<file path="src/rtl/key_debounce_pkg.sv">
// Shared types and defaults for the pushbutton debouncer.
package key_debounce_pkg;

  typedef enum logic [1:0] {
    REL_STABLE = 2'd0,
    REL_WAIT   = 2'd1,
    PRS_STABLE = 2'd2,
    PRS_WAIT   = 2'd3
  } db_state_e;

  // 1 ms at 50 MHz
  localparam int unsigned DEBOUNCE_CYCLES_DEF = 50000;

endpackage

</file>
<file path="src/rtl/key_debounce_sync2.sv">
// Two-flop synchronizer; reset value selects the idle level of the pin.
module sync2 #(
  parameter logic RST_VAL = 1'b0
) (
  input  logic clk,
  input  logic rst_n,
  input  logic d_i,
  output logic q_o
);

  logic s1_q, s2_q;

  always_ff @(posedge clk or negedge rst_n) begin
    if (!rst_n) begin
      s1_q <= RST_VAL;
      s2_q <= RST_VAL;
    end else begin
      s1_q <= d_i;
      s2_q <= s1_q;
    end
  end

  assign q_o = s2_q;

endmodule

</file>
<file path="src/rtl/key_debounce.sv">
// Pushbutton debouncer: synchronize, require DEBOUNCE_CYCLES agreeing samples,
// then report a registered level plus one-cycle press/release pulses.
module key_debounce
  import key_debounce_pkg::*;
#(
  parameter int unsigned DEBOUNCE_CYCLES = DEBOUNCE_CYCLES_DEF,
  parameter bit          KEY_ACTIVE_LOW  = 1'b1
) (
  input  logic clk,
  input  logic rst,
  input  logic key_raw,
  output logic key_level,
  output logic key_press,
  output logic key_release
);

  localparam int                CNT_W    = $clog2(DEBOUNCE_CYCLES + 1);
  localparam logic [CNT_W-1:0]  CNT_LAST = CNT_W'(DEBOUNCE_CYCLES - 1);
  localparam logic [CNT_W-1:0]  CNT_ONE  = CNT_W'(1);
  localparam logic              REL_RAW  = KEY_ACTIVE_LOW;

  logic              raw_s;
  logic              pressed;
  db_state_e         state_q, state_d;
  logic [CNT_W-1:0]  cnt_q, cnt_d;
  logic              level_q, press_q, release_q;
  logic              press_d, release_d;

  sync2 #(.RST_VAL(REL_RAW)) u_sync (
    .clk   (clk),
    .rst_n (rst),
    .d_i   (key_raw),
    .q_o   (raw_s)
  );

  assign pressed = KEY_ACTIVE_LOW ? ~raw_s : raw_s;

  always_comb begin
    state_d   = state_q;
    cnt_d     = cnt_q;
    press_d   = 1'b0;
    release_d = 1'b0;
    case (state_q)
      REL_STABLE: if (pressed) begin
        state_d = REL_WAIT;
        cnt_d   = CNT_ONE;
      end
      REL_WAIT: begin
        if (!pressed) begin
          state_d = REL_STABLE;
          cnt_d   = '0;
        end else if (cnt_q == CNT_LAST) begin
          state_d = PRS_STABLE;
          cnt_d   = '0;
          press_d = 1'b1;
        end else begin
          cnt_d = cnt_q + CNT_ONE;
        end
      end
      PRS_STABLE: if (!pressed) begin
        state_d = PRS_WAIT;
        cnt_d   = CNT_ONE;
      end
      PRS_WAIT: begin
        if (pressed) begin
          state_d = PRS_STABLE;
          cnt_d   = '0;
        end else if (cnt_q == CNT_LAST) begin
          state_d   = REL_STABLE;
          cnt_d     = '0;
          release_d = 1'b1;
        end else begin
          cnt_d = cnt_q + CNT_ONE;
        end
      end
      default: begin
        state_d = REL_STABLE;
        cnt_d   = '0;
      end
    endcase
  end

  // Outputs are registered from next-state so they line up with the state flops.
  always_ff @(posedge clk or negedge rst) begin
    if (!rst) begin
      state_q   <= REL_STABLE;
      cnt_q     <= '0;
      level_q   <= 1'b0;
      press_q   <= 1'b0;
      release_q <= 1'b0;
    end else begin
      state_q   <= state_d;
      cnt_q     <= cnt_d;
      level_q   <= (state_d == PRS_STABLE) || (state_d == PRS_WAIT);
      press_q   <= press_d;
      release_q <= release_d;
    end
  end

  assign key_level   = level_q;
  assign key_press   = press_q;
  assign key_release = release_q;

endmodule

</file>
<file path="config.mk">
export PLATFORM = ihp-sg13g2
export DESIGN_NAME = key_debounce
export DESIGN_NICKNAME = d
export VERILOG_FILES = /design/src/rtl/key_debounce_pkg.sv /design/src/rtl/key_debounce_sync2.sv /design/src/rtl/key_debounce.sv
export SDC_FILE = /design/constraint.sdc
export NUM_CORES = 1
export LEC_CHECK = 0
export BUFFER_PORTS_ARGS = -buffer_cell sg13g2_buf_2
export CAP_MARGIN = 15
export CORE_MARGIN = 25
export CORE_UTILIZATION = 50
export DETAILED_ROUTE_END_ITERATION = 7
export GPL_ROUTABILITY_DRIVEN = 0
export PLACE_DENSITY = 0.7
export SETUP_SLACK_MARGIN = 0.3
export SYNTH_ARGS = -nofsm -noshare
export SYNTH_HDL_FRONTEND = slang
export SYNTH_SLANG_ARGS = --single-unit
</file>
<file path="constraint.sdc">
create_clock -name clk -period 2.7 [get_ports clk]
set_input_delay 0.27 -clock clk [delete_from_list [all_inputs] [get_ports clk]]
set_output_delay 0.27 -clock clk [all_outputs]
set_load 0.005 [all_outputs]
</file>
==> Word-level counts from Yosys, hierarchy flattened <==
Cells that the tools add are included.
{ "word_totals": {"regBits": 23, "inputBits": 3, "output_inout_bits": 3, "elab_cells": 37} }
{ "op_classes": {"add_sub_neg": 1, "eq_ne": 8, "mux": 18, "reduce_logical": 3} }
{ "ops": {"columns": ["operator", "count"], "rows": [
  ["$mux W16", 5],
  ["$pmux W16 S4", 1],
  ["$add A16 B1 Y16 const B", 1],
  ["$eq A16 B16 Y1 const B", 1],
  ["$mux W2", 6],
  ["$eq A2 B2 Y1 const B", 4],
  ["$pmux W2 S4", 1],
  ["$mux W1", 5],
  ["$eq A2 B1 Y1 const B", 1],
  ["$logic_not A2 Y1", 1],
  ["$ne A2 B1 Y1 const B", 1],
  ["$ne A2 B2 Y1 const B", 1],
  ["$reduce_and A2 Y1", 1],
  ["$logic_or A1 B1 Y1", 1]
]} }

==> Longest topological paths before layout <==
Gate-level depths: netlist of the first run.
{ "logic_depth": {"ltp_word": 6, "mapped_depth": 6, "mapped_depth_nobuf": 5} }

==> Hierarchy <==
Synthesis of the first run repeated with hierarchy kept, for this count alone.
{ "hier_totals": {"hier_cells": 114, "hier_area_um2": 1974.0} }
{ "modules_own_cells": {"columns": ["module", "n_inst", "cells_per_inst", "area_per_inst_um2", "seq_area_each_um2"], "rows": [
  ["key_debounce", 1, 110, 1861.5, 979.8],
  ["sync2", 1, 4, 112.5, 98.0]
]} }

==> Worst setup path after synthesis of the first run <==
Ideal clock, no wire load.
{ "synth_timing": {"path_type": "reg2reg", "from": "register cnt_q[0]", "to": "register cnt_q[15]", "setup_time_ns": 0.121, "arrival_ns": 1.005, "t_required_ns": 2.579, "path_slack_ns": 1.574, "stages_incl_launch_ff": 6, "path_buffers": 0, "period_less_slack_ns": 1.126, "cell_sequence": "dfrbpq_1 > nand4_1 > nor4_2 > nand4_1 > xnor2_1 > nor2_2"} }
{ "synth_via": {"elab_chain_cells": 4, "elab_cells_between_ends": 6, "classes_between": "add/sub: 1; eq/ne: 1; mux: 4"} }
{ "synth_rtl": {"columns": ["item", "line", "source"], "rows": [
  ["start: declaration", "key_debounce.sv:25", "logic [CNT_W-1:0] cnt_q, cnt_d;"],
  ["start signal: assignment", "key_debounce.sv:93", "cnt_q <= cnt_d;"],
  ["$add A16 B1 Y16 or $eq A16 B16 Y1 (tied branches)", null, null],
  ["$mux W16 (*)", "key_debounce.sv:52, key_debounce.sv:68", null],
  ["$mux W16, on equally long branches", "key_debounce.sv:65, key_debounce.sv:49", null],
  ["$pmux W16 S4 (*)", "key_debounce.sv:43", "case (state_q)"]
]} }
Every way passes the cells marked *; elsewhere a longest branch is shown, timed or not.
A chain may end at the register's enable or synchronous reset.

==> Worst setup path in the final report of the first run <==
Same ends and word-level chain as after synthesis.

==> results of run 1 <==
-- per-stage QoR --
step	power (mW)	cell area (um2)	hold WS [ns]	worst slack (ns)	cells
6_report	0.5750	2048	0.1818	1.384	127
5_1_grt	0.5957	2048	0.1569	1.245	127
4_1_cts	0.5786	2048	0.1738	1.381	127
3_5_place_dp	0.4764	1992	0.1842	1.402	120
3_3_place_gp	0.4752	1992	0.1839	1.429	120
2_1_floorplan	0.4664	1929	0.1836	1.574	112
-- cell usage after synthesis --
cell	count	area share, %
nor3_1	4	1.9
inv_1	6	1.7
dfrbpq_1	22	56
buf_2	2	0.94
nand3_1	7	3.3
nor3_2	1	0.85
xnor2_1	4	3.0
a21oi_1	6	2.8
nor4_2	1	1.1
xor2_1	4	3.0
nor2_2	1	0.56
nand4_1	5	2.8
nor4_1	1	0.56
and3_1	1	0.66
and2_1	5	2.4
nand2_1	12	4.5
and4_1	1	0.75
or2_1	1	0.47
nand2b_1	1	0.47
o21ai_1	17	8.0
nor2_1	9	3.4
mux2_1	1	0.94
-- where the power goes --
group          switching [mW]  internal (mW)  total (mW)
clock network          0.0678         0.0393       0.107
logic                  0.0142        0.00585      0.0201
registers             0.00524          0.443       0.448
-- critical path, cell delays in order, from the launching register on --
cell      delay (ns)
dfrbpq_1        0.26
nand4_1         0.30
nor4_2          0.27
nand4_1         0.19
xnor2_1         0.13
nor2_2          0.05
-- logic make-up (layout without fill, tap and decap cells) --
kind of cell           after synthesis  after routing
AND/OR/NAND/NOR                     50             50
AO/OA/AOI/OAI                       23             23
flip-flops                          22             22
XOR/XNOR                             8              8
buffers and inverters                8             23
multiplexers                         1              1
-- routing by layer --
layer   routed length (um)  GRT usage (%)
Metal3                1195          5.451
Metal4                  85              0
Metal5                   0              0
Metal2                1564          9.195
-- area by class of cell --
cell class	instances	area share (%)
Sequential cell	22	52.61
Multi-Input combinational cell	82	39.06
Timing Repair Buffer	10	3.986
Clock buffer	5	2.214
Clock inverter	2	0.5314
Inverter	6	1.594
-- flip-flops by register name, summed over array words and instances, names as in the netlist --
| name | flops |
|---|---|
| cnt_q | 16 |
| key_level | 1 |
| key_press | 1 |
| key_release | 1 |
| state_q | 1 |
| u_sync.q_o | 1 |
| u_sync.s1_q | 1 |
-- how the worst max path moves through the flow --
stage          slack, ns   endpoint      from
3_5_place_dp        1.40  cnt_q[15]  cnt_q[0]
4_1_cts             1.38  cnt_q[15]  cnt_q[0]
3_3_place_gp        1.43  cnt_q[15]  cnt_q[0]
6_report            1.38  cnt_q[15]  cnt_q[0]
5_1_grt             1.25  cnt_q[15]  cnt_q[0]
2_1_floorplan       1.57  cnt_q[15]  cnt_q[0]
==> reports/metrics.yaml, run 1 <==
hold_violations: 0
syn-instance-count: 112
ys_warn_count: 1
synth_comb_area_leader: "simple AND/OR/NAND/NOR gates"
vias_per_cell: 6.362
fanout_violations: 0
cts_buffers: 5
avgSynthCellArea_um2: 17.22
die_h_um: 112.1
wl_per_cell_um: 22.40
cts-root-buf: "buf_2"
r2r-start: "cnt_q[0]"
synth-simple-area-share_pct: 23.71
peakVddDrop_v: 0.001518
path_clk_slew_ns: 0.07
yosysSeqAreaShare_pct: 55.88
worst_r2r_path_depth: 5
core_um2: 3716
arrival_ns: 1.40
synth_compound_area_share_pct: 10.82
vias: 808
final_cell_mix: "dfrbpq_1 (22), o21ai_1 (17), nand2_1 (12)"
final_util_pct: 55.13
areaGrowthSynthToFinish_pct: 6.209
initial_utilization_pct: 51.90
ff2ff_setup_slack_ns: 1.38
endpoint_kind: "flip-flop"
min_path_cells: 2
synth.area.mux_share_pct: 0.9407
grt_pass1_wl_um: 4874
worstHoldPathType: "primary input to flip-flop"
cts_tree: "done"
start_kind: "flip-flop"
rows: 16
hold_path_end: "u_sync.s1_q"
grt_overflow: 0
cts_setup_buffers: 0
well_tap_count: 0
ioPinCount: 6
drv_cap: 0
regArea_um2: 1078
fin_crit_sh_pct: 48.75
worst_slew_pin_slew_ns: 0.3161
portBuffers: 5
drive_above_1_share_pct: 10.24
syn-num-nets: 115
fin_skew_ns: 0.01274
insertion_delay_ns: 0.20
finalMaxSlewViolations: 0
multiInputGateArea_um2: 800.2
synthDistinctLibCells: 22
grt_max_degree: 9
n_antenna_cell: 0
drt_iter0_drc: 69
post-route-min-period_ns: 1.316
ys_seq_elements: 22
p_leak_nw: 111.1
drt-pass1-iter-count: 4
fp.dieArea_um2: 12570
holdBufCountCts: 0
syn-cell-area_um2: 1929
routed_wl_um: 2845
setup_viol: 0
cts_buffer_depth: 2
cts_sinks: 22
crit_fanout: 7
track_usage_pct: 3.550
rsz0062_at_grt: "no"
p_per_area_nw_per_um2: 280.7
h-tree-depth: 2
outcome: "finished clean"
max_freq_mhz: 759.7
max-slew-margin-rel_pct: 87.40
fin_setup_tns_ns: 0
fillers: 207
hpwl_um: 2087
rr_endpoint: "cnt_q[15]"
yosys.area_share.xor_xnor_pct: 6.021
nets: 130
cp_data_required_time_ns: 2.78
grt_pass1_vias: 815
hold_start: "key_raw"
route.detailed.drc: 0
layout_commonest_cell: "dfrbpq_1"
critPathKind: "flip-flop to flip-flop"
antenna_found_initial: 0
chipWidth_um: 112.1
post_cts_resized: 0
postRouteAntennaNets: 0
(Power assumes the default switching activity.)
==> run 2: changes to the inputs <==
- PLACE_DENSITY: 0.7 -> 0.73
- clock period: 2.7 -> 1.2 ns (I/O delays scaled with it)
==> run 2 against run 1 <==
Net effect:
- hold slack got worse by 0.026 ns
- largest cell class unchanged
- clock-buffer cell count increased by 1
- core utilization increased by 12 points
==> reports/metrics.yaml, run 2 (synthesis results as in run 1) <==
max-slew-margin-rel_pct: 91.39
drive_above_1_share_pct: 29.88
peakVddDrop_v: 0.003949
nets: 166
portBuffers: 5
hpwl_um: 2113
route.detailed.drc: 0
cts_tree: "done"
path_clk_slew_ns: 0.08
finalMaxSlewViolations: 0
n_antenna_cell: 0
post-route-min-period_ns: 1.115
well_tap_count: 0
drt_iter0_drc: 115
areaGrowthSynthToFinish_pct: 29.07
die_h_um: 112.1
worstHoldPathType: "primary input to async pin"
core_um2: 3716
cts_sinks: 22
hold_slack_ns: 0.1556
r2r-start: "cnt_q[0]"
dr.max_layer_used: "Metal4"
regArea_um2: 1098
postRouteAntennaNets: 0
grt_max_degree: 9
wl_per_cell_um: 21.67
rsz0062_at_grt: "yes"
rows: 16
cts-root-buf: "buf_2"
cts_buffer_depth: 2
grt_overflow: 0
hold_violations: 0
ioPinCount: 6
drv_cap: 0
multiInputGateArea_um2: 867.3
drt-pass1-iter-count: 4
cts_buffers: 5
crit_fanout: 4
insertion_delay_ns: 0.21
final_cell_mix: "buf_1 (29), o21ai_1 (17), buf_2 (17)"
layout_commonest_cell: "buf_1"
fin_skew_ns: 0.01611
fp.dieArea_um2: 12570
regMostFlops: "cnt_q"
fillers: 163
outcome: "finished clean"
vias: 1002
vias_per_cell: 6.110
grt_pass1_wl_um: 5623
critical_path.startpoint: "cnt_q[0]"
initial_utilization_pct: 51.90
endpoint_kind: "flip-flop"
max_freq_mhz: 896.7
dr_wl_metal4_um: 215
largest_register_ffs: 16
wl_metal3_um: 1258
worst_slew_pin_slew_ns: 0.2158
track_usage_pct: 4.029
fanout_violations: 0
fin_crit_sh_pct: 92.94
chipWidth_um: 112.1
grt_pass1_vias: 941
wl_metal2_um: 2079
critPathKind: "flip-flop to flip-flop"
antenna_found_initial: 0
p_per_area_nw_per_um2: 541.5
h-tree-depth: 2
cp_data_required_time_ns: 1.28
p_leak_nw: 94.94
fin_setup_tns_ns: 0
start_kind: "flip-flop"
arrival_ns: 1.20
routed_wl_um: 3554
setup_viol: 0
## run 2: cell count changes in the layout (fill, tap and decap cells not counted), sizes merged
cell         before  now
buf              15   51
dlygate4sd3       0    1
## run 2: worst max-delay path, stage by stage, from the launching register on
cell,delay [ns]
dfrbpq_2,0.21
and4_1,0.19
and2_1,0.12
nand4_1,0.15
or2_1,0.19
buf_1,0.10
nor3_2,0.06
## run 2: routing by layer
layer	global-route usage [%]	vias to the layer above
Metal4	0	0
Metal5	0	-
Metal3	5.567	46
Metal2	11.26	446
Metal1	-	510
## run 2: timing repair
item / CTS / global route
hold buffers: 0 / 1
setup endpoints to repair: 19 / 19
setup buffers: 22 / 8
resized for setup: 7 / 19
hold endpoints to repair: 0 / 1
pin swaps: 17 / 19
## run 2: final cells by class
cell class,instances,area share [%]
flip-flops and latches,22,44.10
multi-input cells,82,34.84
repair buffers,46,17.20
clock buffers,6,2.114
inverters,6,1.312
clock inverters,2,0.4373
## run 2: path summary, 6_finish.rpt
kind                                    end  slack (ns)  depth (start not counted)
min in group clk                 u_sync.q_o        0.20                          0
worst min-delay path              cnt_q[13]        0.16                          1
worst min register to register   u_sync.q_o        0.20                          0
max in group asynchronous         key_press        0.74                          2
worst max register to register  key_release        0.08                          6
worst max-delay path            key_release        0.08                          6
## run 2: power breakdown
group / internal [mW] / switching (mW) / total [mW]
Clock: 0.0976 / 0.162 / 0.259
Sequential: 1.00 / 0.00834 / 1.01
Combinational: 0.0360 / 0.0448 / 0.0808
Total: 1.13 / 0.215 / 1.35
## run 2: stage by stage
step / setup WS, ns / power (mW) / util, % / instance area, um2 / std cells
after floorplan: 0.1635 / 1.057 / - / 1965 / 112
after global placement: 0.05207 / 1.076 / 55.22 / 2052 / 125
after detailed placement: 0.03620 / 1.077 / 55.22 / 2052 / 125
after CTS: 0.1262 / 1.335 / 62.16 / 2310 / 155
after global routing: 0.01383 / 1.385 / 66.99 / 2489 / 164
final: 0.08475 / 1.348 / 66.99 / 2489 / 164
